`src/rtl/ftdi_fifo_emu.sv`:
```
// ftdi_fifo_emu: device end of an FT245-style async FIFO bus, with an RX pattern source and a TX sink/checker.
// Optional host-jitter model on the RXF_n/TXE_n gaps is enabled by defining FTDI_EMU_STALL_EN.
module ftdi_fifo_emu #(
    parameter int DEPTH_LOG2       = 4,
    parameter int RX_BYTES         = 256,
    parameter int RXF_INACTIVE_CYC = 4,
    parameter int TXE_INACTIVE_CYC = 4,
    parameter int TX_DRAIN_CYC     = 2
) (
    input  logic        clk,
    input  logic        rst,
    input  logic        iRX_EN,
    output logic        oFIFO_RXF_n,
    input  logic        iFIFO_RD_n,
    output logic [7:0]  oFIFO_DATA,
    output logic        oFIFO_TXE_n,
    input  logic        iFIFO_WR_n,
    input  logic [7:0]  iFIFO_DATA,
    output logic [15:0] oRX_COUNT,
    output logic [31:0] oTX_COUNT,
    output logic        oTX_ERR,
    output logic [7:0]  oTX_ERR_DATA,
    output logic        oPROTO_ERR
);
    localparam int DEPTH = 1 << DEPTH_LOG2;
    localparam logic [DEPTH_LOG2:0] DEPTH_CNT = (DEPTH_LOG2 + 1)'(DEPTH);
    localparam logic [8:0] RX_GAP_LD = 9'(RXF_INACTIVE_CYC - 1);
    localparam logic [8:0] TX_GAP_LD = 9'(TXE_INACTIVE_CYC - 1);
    localparam logic [7:0] DRAIN_LAST = 8'(TX_DRAIN_CYC - 1);

    typedef enum logic [1:0] {RX_IDLE, RX_READY, RX_DRIVE, RX_GAP} rx_state_t;
    typedef enum logic [1:0] {TX_READY, TX_BUSY, TX_GAP, TX_FULL} tx_state_t;

    rx_state_t rx_state;
    tx_state_t tx_state;
    logic [2:0] rd_sync, wr_sync;
    logic [7:0] dat_s1, dat_s2;
    logic rd_fall, rd_rise, wr_fall, wr_rise;
    logic [8:0] rx_gap, tx_gap;
    logic [2:0] jit;
    logic [7:0] mem [DEPTH];
    logic [DEPTH_LOG2-1:0] wptr, rptr;
    logic [DEPTH_LOG2:0] occ;
    logic full, empty, push, pop;
    logic [7:0] div, exp_byte, pop_byte;

    // Two-flop synchronisers on strobes and data, plus one extra strobe stage for edge detection
    always_ff @(posedge clk or negedge rst) begin
        if (!rst) begin
            rd_sync <= 3'b111;
            wr_sync <= 3'b111;
            dat_s1  <= 8'h00;
            dat_s2  <= 8'h00;
        end else begin
            rd_sync <= {rd_sync[1:0], iFIFO_RD_n};
            wr_sync <= {wr_sync[1:0], iFIFO_WR_n};
            dat_s1  <= iFIFO_DATA;
            dat_s2  <= dat_s1;
        end
    end

    assign rd_fall = rd_sync[2] & ~rd_sync[1];
    assign rd_rise = ~rd_sync[2] & rd_sync[1];
    assign wr_fall = wr_sync[2] & ~wr_sync[1];
    assign wr_rise = ~wr_sync[2] & wr_sync[1];

`ifdef FTDI_EMU_STALL_EN
    logic [7:0] lfsr;

    // Free-running x^8+x^6+x^5+x^4+1 LFSR supplying 0..7 extra gap cycles
    always_ff @(posedge clk or negedge rst) begin
        if (!rst) lfsr <= 8'hA5;
        else lfsr <= {lfsr[6:0], lfsr[7] ^ lfsr[5] ^ lfsr[4] ^ lfsr[3]};
    end

    assign jit = lfsr[2:0];
`else
    assign jit = 3'd0;
`endif

    // RX source: offers one pattern byte per read strobe until RX_BYTES have been sourced
    always_ff @(posedge clk or negedge rst) begin
        if (!rst) begin
            rx_state    <= RX_IDLE;
            oFIFO_RXF_n <= 1'b1;
            oFIFO_DATA  <= 8'h00;
            oRX_COUNT   <= 16'd0;
            rx_gap      <= 9'd0;
        end else begin
            case (rx_state)
                RX_IDLE: begin
                    if (iRX_EN && oRX_COUNT < 16'(RX_BYTES)) begin
                        rx_state    <= RX_READY;
                        oFIFO_RXF_n <= 1'b0;
                    end
                end
                RX_READY: begin
                    if (rd_fall) begin
                        rx_state   <= RX_DRIVE;
                        oFIFO_DATA <= oRX_COUNT[7:0];
                    end
                end
                RX_DRIVE: begin
                    if (rd_rise) begin
                        rx_state    <= RX_GAP;
                        oFIFO_RXF_n <= 1'b1;
                        oFIFO_DATA  <= 8'h00;
                        oRX_COUNT   <= oRX_COUNT + 16'd1;
                        rx_gap      <= RX_GAP_LD + 9'(jit);
                    end
                end
                default: begin
                    if (rx_gap == 9'd0) rx_state <= RX_IDLE;
                    else rx_gap <= rx_gap - 9'd1;
                end
            endcase
        end
    end

    assign full  = occ == DEPTH_CNT;
    assign empty = occ == '0;
    assign push  = tx_state == TX_READY && wr_fall;
    assign pop   = !empty && div == DRAIN_LAST;
    assign pop_byte = mem[rptr];

    // TX sink handshake: one byte per write strobe, TXE_n held high through the gap and while full
    always_ff @(posedge clk or negedge rst) begin
        if (!rst) begin
            tx_state    <= TX_FULL;
            oFIFO_TXE_n <= 1'b1;
            tx_gap      <= 9'd0;
        end else begin
            case (tx_state)
                TX_READY: begin
                    if (wr_fall) begin
                        tx_state    <= TX_BUSY;
                        oFIFO_TXE_n <= 1'b1;
                    end
                end
                TX_BUSY: begin
                    if (wr_rise) begin
                        tx_state <= TX_GAP;
                        tx_gap   <= TX_GAP_LD + 9'(jit);
                    end
                end
                TX_GAP: begin
                    if (tx_gap == 9'd0) begin
                        tx_state    <= full ? TX_FULL : TX_READY;
                        oFIFO_TXE_n <= full;
                    end else begin
                        tx_gap <= tx_gap - 9'd1;
                    end
                end
                default: begin
                    if (!full) begin
                        tx_state    <= TX_READY;
                        oFIFO_TXE_n <= 1'b0;
                    end
                end
            endcase
        end
    end

    // Buffer storage needs no reset; occupancy tracks validity
    always_ff @(posedge clk) begin
        if (push) mem[wptr] <= dat_s2;
    end

    // Buffer pointers and occupancy; simultaneous push and pop leave occupancy unchanged
    always_ff @(posedge clk or negedge rst) begin
        if (!rst) begin
            wptr <= '0;
            rptr <= '0;
            occ  <= '0;
        end else begin
            wptr <= push ? wptr + 1'b1 : wptr;
            rptr <= pop ? rptr + 1'b1 : rptr;
            occ  <= occ + (DEPTH_LOG2 + 1)'(push) - (DEPTH_LOG2 + 1)'(pop);
        end
    end

    // Drain divider: restarts whenever the buffer is empty or a byte is popped
    always_ff @(posedge clk or negedge rst) begin
        if (!rst) div <= 8'd0;
        else div <= (empty || pop) ? 8'd0 : div + 8'd1;
    end

    // Pattern checker resyncs to each popped byte so one bad byte yields one mismatch
    always_ff @(posedge clk or negedge rst) begin
        if (!rst) begin
            exp_byte     <= 8'h00;
            oTX_COUNT    <= 32'd0;
            oTX_ERR      <= 1'b0;
            oTX_ERR_DATA <= 8'h00;
        end else if (pop) begin
            exp_byte  <= pop_byte + 8'd1;
            oTX_COUNT <= oTX_COUNT + 32'd1;
            if (!oTX_ERR && pop_byte != exp_byte) begin
                oTX_ERR      <= 1'b1;
                oTX_ERR_DATA <= pop_byte;
            end
        end
    end

    // Sticky flag for a strobe issued while its flag says the device is not ready
    always_ff @(posedge clk or negedge rst) begin
        if (!rst) oPROTO_ERR <= 1'b0;
        else if ((rd_fall && oFIFO_RXF_n) || (wr_fall && oFIFO_TXE_n)) oPROTO_ERR <= 1'b1;
    end
endmodule

```
`config.mk`:
```
export PLATFORM = asap7
export DESIGN_NAME = ftdi_fifo_emu
export DESIGN_NICKNAME = d
export VERILOG_FILES = /design/src/rtl/ftdi_fifo_emu.sv
export SDC_FILE = /design/constraint.sdc
export NUM_CORES = 1
export LEC_CHECK = 0
export BUFFER_PORTS_ARGS = -buffer_cell BUFx2_ASAP7_75t_R
export CAP_MARGIN = 20
export CORE_UTILIZATION = 35
export CORNER = BC
export DETAILED_ROUTE_END_ITERATION = 12
export GPL_TIMING_DRIVEN = 0
export HOLD_SLACK_MARGIN = 15.0
export PLACE_DENSITY = 0.61
export SLEW_MARGIN = 0
export SYNTH_ARGS = -nofsm -noshare
export SYNTH_HDL_FRONTEND = slang
export SYNTH_SLANG_ARGS = --single-unit
```
`constraint.sdc`:
```
# times in ps, capacitances in fF
create_clock -name clk -period 360 [get_ports clk]
set_clock_uncertainty 20 [all_clocks]
set_input_delay 18 -clock clk [delete_from_list [all_inputs] [get_ports clk]]
set_output_delay 18 -clock clk [all_outputs]
set_load 2 [all_outputs]
```
### Word level (Yosys, flattened, before mapping)

Memories as Yosys holds them, arrays and structs flattened.
Index checks and enable logic that the tools add are counted.

| cells by class | value |
|---|---|
| add/subtract/negate cells | 10 |
| order comparisons | 1 |
| equality and inequality tests | 17 |
| muxes and demuxes | 30 |
| bitwise operators | 10 |
| reduce and logical (&&, ||, !) cells | 29 |

Operator list:

| operator | number |
|---|---|
| $mux W9 | 4 |
| $pmux W9 S2 | 2 |
| $add A32 B1 Y32 const B | 1 |
| $mux W8 | 3 |
| $logic_not A9 Y1 | 2 |
| $mux W2 | 9 |
| $sub A9 B1 Y9 const B | 2 |
| $add A16 B1 Y16 const B | 1 |
| $add A8 B1 Y8 const B | 2 |
| $lt A16 B9 Y1 const B | 1 |
| $pmux W8 S2 | 1 |
| $ne A2 B2 Y1 const B | 7 |
| $pmux W2 S3 | 2 |
| $reduce_and A3 Y1 | 4 |
| $reduce_and A4 Y1 | 3 |
| $add A4 B1 Y4 const B | 2 |
| $eq A8 B1 Y1 const B | 1 |
| $ne A8 B8 Y1 | 1 |
| $mux W1 | 7 |
| $logic_and A1 B1 Y1 | 6 |
| $not A1 Y1 | 6 |
| $reduce_bool A2 Y1 | 3 |
| $add A5 B1 Y5 | 1 |
| $eq A5 B5 Y1 const B | 1 |
| other kinds (16) | 25 |

| storage, ports and cells | value |
|---|---|
| register bits after elaboration | 141 |
| bits in writable memories | 128 |
| input port bits | 13 |
| output and inout bits | 68 |
| word-level logic and storage cells | 119 |
| memories kept | 1 |

Memories:

| name | depth | width | rd ports | clocked after Yosys merged registers in | write ports | line | source |
|---|---|---|---|---|---|---|---|
| mem | 16 | 8 | 1 | 0 | 1 | 41 | `logic [7:0] mem [DEPTH];` |

### Logic depth before layout (Yosys ltp)

Gate-level depths: netlist (run 1).

| logic depth | value |
|---|---|
| depth after elaboration | 5 |
| mapped depth | 12 |
| depth with buffers taken out | 10 |

### Least setup slack after synthesis (run 1)

No wires, ideal clock.

| path | value |
|---|---|
| kind | register -> register |
| start | reg div[6] |
| end | reg oTX_COUNT[31] |
| library setup time | 15.3 ps |
| data arrival time | 308.1 ps |
| required time | 324.7 ps |
| path slack | 16.6 ps |
| cell stages (with the launch flop) | 11 |
| buffers on the path | 2 |
| period minus slack after synthesis | 343.4 ps |
| path through | DFFASRHQNx1 NAND2x1 OR5x1 BUFx3 OR5x1 OR5x1 OR3x1 BUFx6f OR4x1 OR3x1 XNOR2x1 |

| between the ends | value |
|---|---|
| word-level cells in the longest chain between the ends | 2 |

RTL lines:

| what | line | source |
|---|---|---|
| start: declaration | 45 | `logic [7:0] div, exp_byte, pop_byte;` |
| start signal: assignment | 185 | `else div <= (empty \|\| pop) ? 8'd0 : div + 8'd1;` |
| $eq A8 B1 Y1 | 123 | `assign pop = !empty && div == DRAIN_LAST;` |
| $logic_and A1 B1 Y1 | 123 |  |
| end signal: assignment | 197 | `oTX_COUNT <= oTX_COUNT + 32'd1;` |
| end: declaration | 20 | `output logic [31:0] oTX_COUNT,` |

No other way between the ends.
A chain may end at the register's enable or synchronous reset.

### Final worst setup path (run 1)

| path | value |
|---|---|
| start | reg rptr[0] |
| end | reg oTX_ERR_DATA[7] |

| between the ends | value |
|---|---|
| word-level cells in the longest chain between the ends | 4 |

RTL lines:

| what | line | source |
|---|---|---|
| start: declaration | 42 | `logic [DEPTH_LOG2-1:0] wptr, rptr;` |
| start signal: assignment | 177 | `rptr <= pop ? rptr + 1'b1 : rptr;` |
| $mem_v2 Z16 W8 * | - |  |
| $ne A8 B8 Y1 | 198 | `if (!oTX_ERR && pop_byte != exp_byte) begin` |
| $logic_and A1 B1 Y1 | 198 |  |
| $reduce_and A2 Y1 (no line) | - |  |
| end signal: assignment | 200 | `oTX_ERR_DATA <= pop_byte;` |
| end: declaration | 22 | `output logic [7:0] oTX_ERR_DATA,` |

Mark *: on every way between the ends. The rest lies on a longest branch, timed or not.

==> summary.txt, run 1 <==
Detailed routing
  – Detail Route Antenna Nets: 0
  – DRT Pass-1 Iters: 4
  – Via density per instance: 7.288
  – Routed wire length: 4408 microns
  – Drt drc: 0
  – M4 wire length: 320 microns
  – M2 Routed Length: 1861 microns
  – WL/cell: 2.315 microns
  – Iter 0 DRT Violations: 358
  – M3 wire length: 2117 microns
  – Via count: 13.88k

STA
  – Fin crit period: 351.6 ps
  – Setup TNS: 0 ps
  – Highest Clock Rate: 2.844 GHz
  – RSZ-0062 raised after global routing: no
  – Max-slew violation count: 0
  – Slew @ Worst Pin: 109.6 ps
  – Slew HR: 65.75%
  – Hold Violations, Final: 0
  – Setup ws final: 8.360 ps
  – Setup violators final: 0
  – Crit share post-route: 97.68%

Die
  – Row Count: 86
  – Die H: 25.52 microns
  – IO Pins: 81
  – Die area: 651.0 sq um
  – Die width: 25.52 microns
  – Starting Density: 35.57%
  – Core ar.: 544.2 sq um

Power
  – P_leak: 129.2 nW
  – PwrDens: 22760 nW/um^2
  – Maximum VDD drop: 6.794 mV

Critical path
  – Worst Path Required: 391 ps
  – Critical path endpoint category: register
  – CP Launch Type: register
  – CP max FO: 10
  – Arr. time, crit path: 382 ps
  – WS Path Type: reg -> reg

Global routing
  – Number of global-route vias before repair: 12.19k
  – Gr usage total: 8.071%
  – First-pass GRT wire length: 6687 microns
  – Largest net degree at the start of global routing: 63
  – Total gr overflow: 0

Clock network
  – Root buffer cell: BUFx8
  – CTS Buf Count: 16
  – Worst-path clk slew: 15 ps
  – CTS Sinks: 269
  – Worst skew pair latency: 67 ps
  – CTS tree: done
  – CTS max path bufs: 3
  – H-tree levels: 1

Yosys
  – Seq cells post-synth: 269
  – Cell taking the most area after synthesis: DFFASRHQNx1
  – Share of the synthesized area in the top cell type: 27.62%
  – Synthesized area per cell: 0.1414 sq um
  – Mapped Cells: 1369
  – Post-Syn Area: 193.5 sq um
  – Library cells used by synthesis: 39
  – Synth area leaders: DFFASRHQNx1, DFFHQNx1, AOI21x1, AND3x1, NAND2x1
  – Yosys warning count: 1
  – Sequential share of the synthesized area: 46.90%

Placed design
  – Final HPWL DP: 3117 microns
  – Port Buffer Count: 80
  – Place WS: -17.50 ps
  – Gp weighted congestion: 0.5772

Finish
  – Most common cell after layout, fill and taps aside: BUFx2
  – Filler cells: 2603
  – Synth-to-Final Area Change: 17.19%
  – Most frequent cells in the layout: BUFx2, INVx1, DFFASRHQNx1, TIEHIx1, AND3x1
  – Antenna cells: 0
  – Fin nets: 1736
  – Share of layout cells above drive strength 1: 31.29%

Worst hold path
  – Hold Path Class: reg -> reg

Job
  – Max_cap viols: 0

Status
  – Status: finished, final reports clean
layout make-up:
cell class | instances | area (sq um) | area share [%]
well taps | 172 | 5.016 | 2.211
plain buffers | 73 | 5.453 | 2.404
multi-input cells | 856 | 90.32 | 39.82
clock inverters | 2 | 0.1312 | 0.05785
flip-flops and latches | 269 | 90.78 | 40.02
repair buffers | 194 | 14.76 | 6.505
tie cells | 141 | 6.167 | 2.719
clock buffers | 26 | 6.707 | 2.957
inverters | 171 | 7.494 | 3.304
power breakdown:
group	leakage, nW	internal, mW	switching [mW]
clock network	6.67	0.521	0.406
registers	32.6	1.53	0.263
logic	89.9	1.14	1.30
total	129	3.19	1.97
registers in the layout, summed over array words and instances, names as in the netlist, 8 cells and up:
name / cells
div: 8
tx_gap: 9
oRX_COUNT: 16
dat_s2: 8
oFIFO_DATA: 8
exp_byte: 8
oTX_ERR_DATA: 8
dat_s1: 8
oTX_COUNT: 32
mem: 128
rx_gap: 9
cell usage after synthesis, drive strengths merged:
cell	instances
INV	171
DFFASRHQN	141
AND3	134
DFFHQN	128
NAND2	127
AOI21	108
BUF	73
OA21	63
OR3	63
OA211	55
XNOR2	52
AO21	49
AND2	34
NOR2	28
OAI21	20
OR4	19
OR2	18
AND4	14
AO32	10
OR5	10
AO211	8
XOR2	8
NOR3	7
AND5	5
AOI211	5
AO22	4
OAI22	4
AO33	3
AO221	1
AOI22	1
FA	1
MAJ	1
NAND3	1
OA222	1
OA33	1
TIEHI	1
through the flow:
step	instances	cell area (sq um)	utilization, %	hold WS [ps]	power [mW]
after global placement	1761	210.5	38.69	-0.9305	4.178
final	1904	226.8	41.68	15.41	5.163
after floorplan	1509	199.7	-	-27.79	3.814
after CTS	1901	226.5	41.62	15.36	5.161
after detailed placement	1763	211.2	38.81	-0.8917	4.200
after global routing	1904	226.8	41.68	16.56	5.321
per-layer routing:
layer | track usage (%) | share of wire (%)
M2 | 20.25 | 42
M3 | 16.12 | 48
M4 | 1.529 | 7.3
M5 | 1.406 | 2.5
M6 | 0 | 0
M7 | 0 | 0
cell families (layout without fill, tap and decap cells):
kind of cell    Yosys count  after routing  share of synthesized area [%]
flops                   269            269                          46.90
fa+ha+maj                 2              2                         0.1733
compound gates          333            334                          19.70
other cells               1            141                        0.02260
simple gates            460            460                          21.57
xor+xnor                 60             60                          4.979
buf+inv                 244            466                          6.659
critical path, cell delays in order, from the launching register on:
cell         delay [ps]
DFFASRHQNx1          40
BUFx2                22
BUFx2                29
BUFx2                32
OA211x2              36
OA21x2               20
AO21x1               15
OR5x1                33
AND5x2               34
AOI21x1              22
OA21x2               20
timing repair:
action	4_1_cts	5_1_grt
cloned	1	0
pin swaps	0	1
gates resized for setup	4	2
endpoints found under the hold margin	101	0
setup buffers	4	3
hold buffers	105	0
setup endpoints to repair	11	11
path summary, 6_finish.rpt:
check,start,endpoint,slack (ps),cells after the start
setup reg to reg,rptr[0],oTX_ERR_DATA[7],8,10
hold / removal,mem[5][0],mem[5][0],15,1
hold reg to reg,mem[5][0],mem[5][0],15,1
setup / recovery,rptr[0],oTX_ERR_DATA[7],8,10
min in group asynchronous,rst,rd_sync[0],24,9
max in group asynchronous,rst,exp_byte[7],179,11
Power figures use the tool's default switching activity.
==> run 2, diff against run 1 <==
- GPL_TIMING_DRIVEN: 0 -> default
==> run 2 against run 1 <==
Net effect: wire length decreased by 9.5%; count of clock-buffer cells in the layout decreased by 3; final cell count decreased by 2.6%; clock power decreased by 8.6%; sequential share of layout area increased by 0.74 points; global-route usage decreased by 0.70 points; first-iteration DRC count decreased by 14%; maximum frequency increased by 2.4%; register-to-register slack improved by 8 ps; largest cell class unchanged; largest power group unchanged; highest routed layer unchanged.
==> summary.txt, run 2 (same netlist as run 1, synthesis figures left out) <==
Critical path
  – Critical path endpoint category: register
  – CP max stage delay: 46 ps (+5 ps)
  – WP buf/inv: 1 (-2)
  – WS Path Type: reg -> reg
  – CP max FO: 45 (+35)
  – Highest-delay cell along the critical path: DFFASRHQNx1
  – CP Launch Type: register
  – Delay-heaviest family, CP: compound AO/OA/AOI/OAI gates
  – CP cell instances: BUFx6f -> NAND2x1 -> OA211x2 -> OA211x2 -> AO21x1 -> OR5x1 -> AND5x1 -> AOI21x1 -> OA21x2
  – R2R setup slack: 17 ps (+8 ps)
  – Arr. time, crit path: 374 ps (-9 ps)
  – Critical path's most frequent cell: OA211x2
  – Worst Path Required: 390 ps (about the same)

STA
  – Setup violators final: 0 (unchanged)
  – Max-slew violation count: 0 (unchanged)
  – Crit share post-route: 95.38% (-2.3 points)
  – Hold Worst Slack: 15.37 ps (-0.04080 ps)
  – Hold Violations, Final: 0 (unchanged)
  – Slew HR: 36.20% (-30 points)
  – RSZ-0062 raised after global routing: no
  – Fin crit period: 343.4 ps (-8.257 ps)
  – Highest Clock Rate: 2.912 GHz (+2.4%)
  – Setup TNS: 0 ps (unchanged)
  – Slew @ Worst Pin: 204.2 ps (+94.56 ps)

Finish
  – Biggest registers after layout: mem x128, oTX_COUNT x32, oRX_COUNT x16
  – Fin nets: 1687 (-2.8%)
  – Most frequent cells in the layout: BUFx2, INVx1, DFFASRHQNx1, TIEHIx1, AND3x1
  – Largest Register: mem
  – Synth-to-Final Area Change: 15.07%
  – Max FFs per register: 128 (unchanged)
  – Share of layout cells above drive strength 1: 29.11% (-2.2 points)
  – Final core utilization: 40.93% (-0.75 points)
  – Most common cell after layout, fill and taps aside: BUFx2
  – Antenna cells: 0 (unchanged)

Die
  – Row Count: 86 (unchanged)
  – Die H: 25.52 microns (unchanged)
  – Core ar.: 544.2 sq um (unchanged)
  – Starting Density: 35.57% (unchanged)
  – Die area: 651.0 sq um (unchanged)
  – Die width: 25.52 microns (unchanged)
  – IO Pins: 81 (unchanged)

Clock network
  – Post-CTS sizing: 0 (-4)
  – H-tree levels: 1 (unchanged)
  – Worst-path clk slew: 14 ps (about the same)
  – CTS tree: done
  – Root buffer cell: BUFx8
  – CTS Buf Count: 16 (unchanged)
  – Hold buffer count at cts: 103 (-1.9%)
  – Post-CTS setup buffers: 0 (-4)
  – CTS Sinks: 269 (unchanged)
  – CTS max path bufs: 3 (unchanged)
  – Worst skew pair latency: 67 ps (about the same)

Job
  – Max_cap viols: 0 (unchanged)

Detailed routing
  – Via density per instance: 7.132 (-2.1%)
  – Via count: 13.23k (-4.7%)
  – Drt drc: 0 (unchanged)
  – Routed wire length: 3988 microns (-9.5%)
  – DRT Pass-1 Iters: 4 (unchanged)
  – Iter 0 DRT Violations: 308 (-14%)
  – Detail Route Antenna Nets: 0 (unchanged)
  – WL/cell: 2.150 microns (-7.1%)

Power
  – P_leak: 126.2 nW (-2.4%)
  – PwrDens: 22340 nW/um^2 (-1.9%)
  – Maximum VDD drop: 6.395 mV (-5.9%)

Global routing
  – First-pass GRT wire length: 6258 microns (-6.4%)
  – Total gr overflow: 0 (unchanged)
  – Largest net degree at the start of global routing: 54 (-14%)
  – Number of global-route vias before repair: 11.90k (-2.4%)
  – Gr usage total: 7.369% (-0.70 points)

Status
  – Status: finished, final reports clean

Placed design
  – Gp weighted congestion: 0.5483 (-5.0%)
  – Final HPWL DP: 2790 microns (-10%)
  – Port Buffer Count: 80 (unchanged)

Worst hold path
  – Hold Path Class: reg -> reg
## run 2: changes by cell type in the layout (fill, tap and decap cells not counted), moves of 2 or more
cell / before / now
AND5x1: 3 / 5
AND5x2: 2 / 0
BUFx12: 2 / 0
BUFx16f: 16 / 14
BUFx2: 255 / 184
BUFx3: 9 / 29
BUFx6f: 2 / 8
BUFx8: 5 / 3
INVx2: 2 / 0
INVx3: 1 / 3
## run 2: path summary, 6_finish.rpt
path,startpoint,endpoint,depth (start not counted)
worst max-delay path,rptr[1],oTX_ERR_DATA[7],9
worst min-delay path,mem[1][0],mem[1][0],1
worst max register to register,rptr[1],oTX_ERR_DATA[7],9
worst min register to register,mem[1][0],mem[1][0],1
max in group asynchronous,rst,tx_state[0],6
min in group asynchronous,rst,oRX_COUNT[2],7
## run 2: layout make-up
| cell class | instances | area (sq um) |
|---|---|---|
| clock buffer | 23 | 5.613 |
| clock inverter | 5 | 0.8602 |
| fill | 2560 | 321.5 |
| inverter | 171 | 7.480 |
| multi-input combinational | 855 | 89.84 |
| sequential | 269 | 90.78 |
| tap | 172 | 5.016 |
| tie | 141 | 6.167 |
| timing repair buffer | 219 | 16.97 |
## run 2: report_power, final
part | switching, mW | internal, mW
clock | 0.409 | 0.437
sequential | 0.277 | 1.53
combinational | 1.21 | 1.11
## run 2: routing by layer
layer / GRT usage (%) / vias to the layer above / wire (microns)
M1: - / 5097 / -
M2: 19.06 / 7477 / 1713
M3: 14.34 / 563 / 1916
M4: 1.332 / 92 / 272
M5: 1.232 / 0 / 86
M6: 0 / 0 / 0
M7: 0 / - / 0
## run 2: stage by stage
stage	std cells	cell area (sq um)	power (mW)	worst slack, ps
floorplan	1509	199.7	3.814	16.57
global placement	1724	208.7	4.111	32.27
detailed placement	1724	208.7	4.129	26.96
CTS	1855	222.7	4.990	21.78
global route	1855	222.7	5.145	8.297
finish	1855	222.7	4.976	16.62
==> run 3, diff against run 2 <==
- GPL_ROUTABILITY_DRIVEN: default -> 0
- clock period: 360 -> 390 ps (I/O delays scaled with it)
==> run 3 against run 2 <==
Net effect: non-clock buffer count down 14; sequential share of layout area grew 0.22 points; die area did not move; global-route usage is 0.12 points lower; worst setup slack improved by 6.9 ps; combinational power down 9.5%; sequential cell count unchanged; sequential power is 7% lower; register-to-register slack improved by 7 ps; core utilization shrank 0.22 points; final cell count decreased by 0.75%; largest cell class unchanged.
==> summary.txt, run 3 (same netlist as run 1, synthesis figures left out) <==
Finish
  – Design area: 221.5 sq um (-0.54%)
  – Antenna cells: 0 (unchanged)
  – Most frequent cells in the layout: BUFx2, INVx1, DFFASRHQNx1, TIEHIx1, AND3x1
  – Max FFs per register: 128 (unchanged)
  – Fin nets: 1673 (-0.83%)
  – Biggest registers after layout: mem x128, oTX_COUNT x32, oRX_COUNT x16
  – Largest Register: mem
  – Synth-to-Final Area Change: 14.45%
  – Most common cell after layout, fill and taps aside: BUFx2
  – Share of layout cells above drive strength 1: 28.52% (-0.59 points)

Die
  – Core ar.: 544.2 sq um (unchanged)
  – Die width: 25.52 microns (unchanged)
  – Die area: 651.0 sq um (unchanged)
  – Starting Density: 35.57% (unchanged)
  – Die H: 25.52 microns (unchanged)
  – IO Pins: 81 (unchanged)
  – Row Count: 86 (unchanged)

Clock network
  – CTS tree: done
  – Worst-path clk slew: 16 ps (+2 ps)
  – CTS Sinks: 269 (unchanged)
  – Post-CTS setup buffers: 0 (unchanged)
  – Post-CTS sizing: 0 (unchanged)
  – CTS max path bufs: 3 (unchanged)
  – Root buffer cell: BUFx8
  – H-tree levels: 1 (unchanged)
  – Worst skew pair latency: 67 ps (about the same)
  – CTS Buf Count: 16 (unchanged)

Worst hold path
  – Hold Path Class: reg -> reg
  – Hold path startpoint: mem[5][0]

Power
  – PwrDens: 20750 nW/um^2 (-7.1%)
  – Switching pwr: 1.739 mW (-8.3%)
  – P_leak: 125.0 nW (-0.90%)
  – Maximum VDD drop: 6.223 mV (-2.7%)
  – Clock power frac: 17.9% (+0.9 points)
  – Seq pwr share: 36.5% (+0.2 points)
  – Combinational power share: 45.7% (-1.0 points)
  – Switch share: 37.83% (-0.28 points)
  – Int Power: 2.858 mW (-7.2%)

STA
  – Fin crit period: 366.5 ps (+23.14 ps)
  – Setup TNS: 0 ps (unchanged)
  – Crit share post-route: 93.98% (-1.4 points)
  – Setup ws final: 23.48 ps (+6.863 ps)
  – RSZ-0062 raised after global routing: no
  – Slew HR: 49.89% (+14 points)
  – Highest Clock Rate: 2.728 GHz (-6.3%)
  – Max-slew violation count: 0 (unchanged)
  – Hold Violations, Final: 0 (unchanged)
  – Setup violators final: 0 (unchanged)
  – Slew @ Worst Pin: 160.4 ps (-43.79 ps)
  – Hold Worst Slack: 15.25 ps (-0.1168 ps)

Critical path
  – CP max FO: 13 (-71%)
  – CP Launch Type: register
  – Arr. time, crit path: 395 ps (+21 ps)
  – Worst Path Required: 418 ps (+28 ps)
  – WS Path Type: reg -> reg
  – FF-to-FF Start: rptr[0]
  – Worst setup startpoint: rptr[0]
  – Critical path endpoint category: register

Placed design
  – Final HPWL DP: 2753 microns (-1.3%)
  – Place WS: 31.92 ps (+4.963 ps)
  – Post-DP Area: 207.4 sq um (-0.66%)
  – Port Buffer Count: 80 (unchanged)

Detailed routing
  – Detail Route Antenna Nets: 0 (unchanged)
  – DRT Pass-1 Iters: 4 (unchanged)
  – WL/cell: 2.137 microns (-0.60%)
  – Via count: 13.15k (-0.61%)
  – Via density per instance: 7.142 (+0.14%)
  – Iter 0 DRT Violations: 345 (+12%)
  – Routed wire length: 3934 microns (-1.4%)
  – Drt drc: 0 (unchanged)

Job
  – Max_cap viols: 0 (unchanged)

Global routing
  – Largest net degree at the start of global routing: 87 (+61%)
  – Gr usage total: 7.252% (-0.12 points)
  – First-pass GRT wire length: 6231 microns (-0.43%)
  – Number of global-route vias before repair: 12.04k (+1.2%)
  – Total gr overflow: 0 (unchanged)

Status
  – Status: finished, final reports clean
## run 3: cell types whose count changed in the layout (fill, tap and decap cells not counted)
cell,before,now
BUFx12,0,3
CKINVDCx5p33,1,0
CKINVDCx8,1,0
BUFx4f,2,0
INVx2,0,1
INVx5,0,1
INVx3,3,0
CKINVDCx10,0,1
BUFx8,3,4
BUFx3,29,21
BUFx4,1,0
BUFx5,1,0
BUFx6f,8,4
## run 3: final timing paths
check / to / slack [ps] / cells after the start
max in group asynchronous: wr_sync[0] / 258 / 8
worst min-delay path: mem[5][0] / 15 / 1
min in group asynchronous: dat_s1[1] / 22 / 8
worst max register to register: oTX_ERR_DATA[3] / 23 / 8
worst max-delay path: oTX_ERR_DATA[3] / 23 / 8
worst min register to register: mem[5][0] / 15 / 1
## run 3: power groups by stage
stage | sequential [mW] | combinational [mW] | clock, mW
2_1_floorplan | 1.66 | 1.87 | 0
3_3_place_gp | 1.70 | 2.06 | 0
3_5_place_dp | 1.71 | 2.07 | 0
4_1_cts | 1.68 | 2.10 | 0.835
5_1_grt | 1.70 | 2.19 | 0.862
6_report | 1.68 | 2.10 | 0.821
## run 3: worst max-delay path, stage by stage, from the launching register on
cell	delay, ps
DFFASRHQNx1	59
INVx1	45
OA211x2	52
OA211x2	24
AO21x1	16
OR5x1	31
AND5x1	40
AOI21x1	34
OA21x2	23
## run 3: what timing repair did
| item | in CTS | in global routing |
|---|---|---|
| endpoints found under the setup margin | 0 | 0 |
| hold buffers | 102 | 0 |
| hold endpoints to repair | 163 | 0 |
## run 3: layout make-up
class	count	area, sq um
Fill cell	2592	322.7
Sequential cell	269	90.78
Multi-Input combinational cell	855	89.84
Timing Repair Buffer	205	15.53
Inverter	171	7.480
Clock buffer	25	6.197
Tie cell	141	6.167
Tap cell	172	5.016
Clock inverter	3	0.5103
## run 3: routing by layer
layer / share of wire [%] / wire length, microns / up-vias / GRT usage (%)
M5: 1.9 / 76 / 0 / 1.095
M6: 0 / 0 / 0 / 0
M7: 0 / 0 / - / 0
M2: 43 / 1697 / 7400 / 18.65
M1: - / - / 5069 / -
M4: 6.7 / 262 / 80 / 1.099
M3: 48 / 1898 / 599 / 14.45
## run 3: stage by stage
stage | power [mW] | instances | util [%]
2_1_floorplan | 3.521 | 1509 | -
3_3_place_gp | 3.763 | 1711 | 38.11
3_5_place_dp | 3.780 | 1711 | 38.11
4_1_cts | 4.615 | 1841 | 40.71
5_1_grt | 4.752 | 1841 | 40.71
6_report | 4.597 | 1841 | 40.71
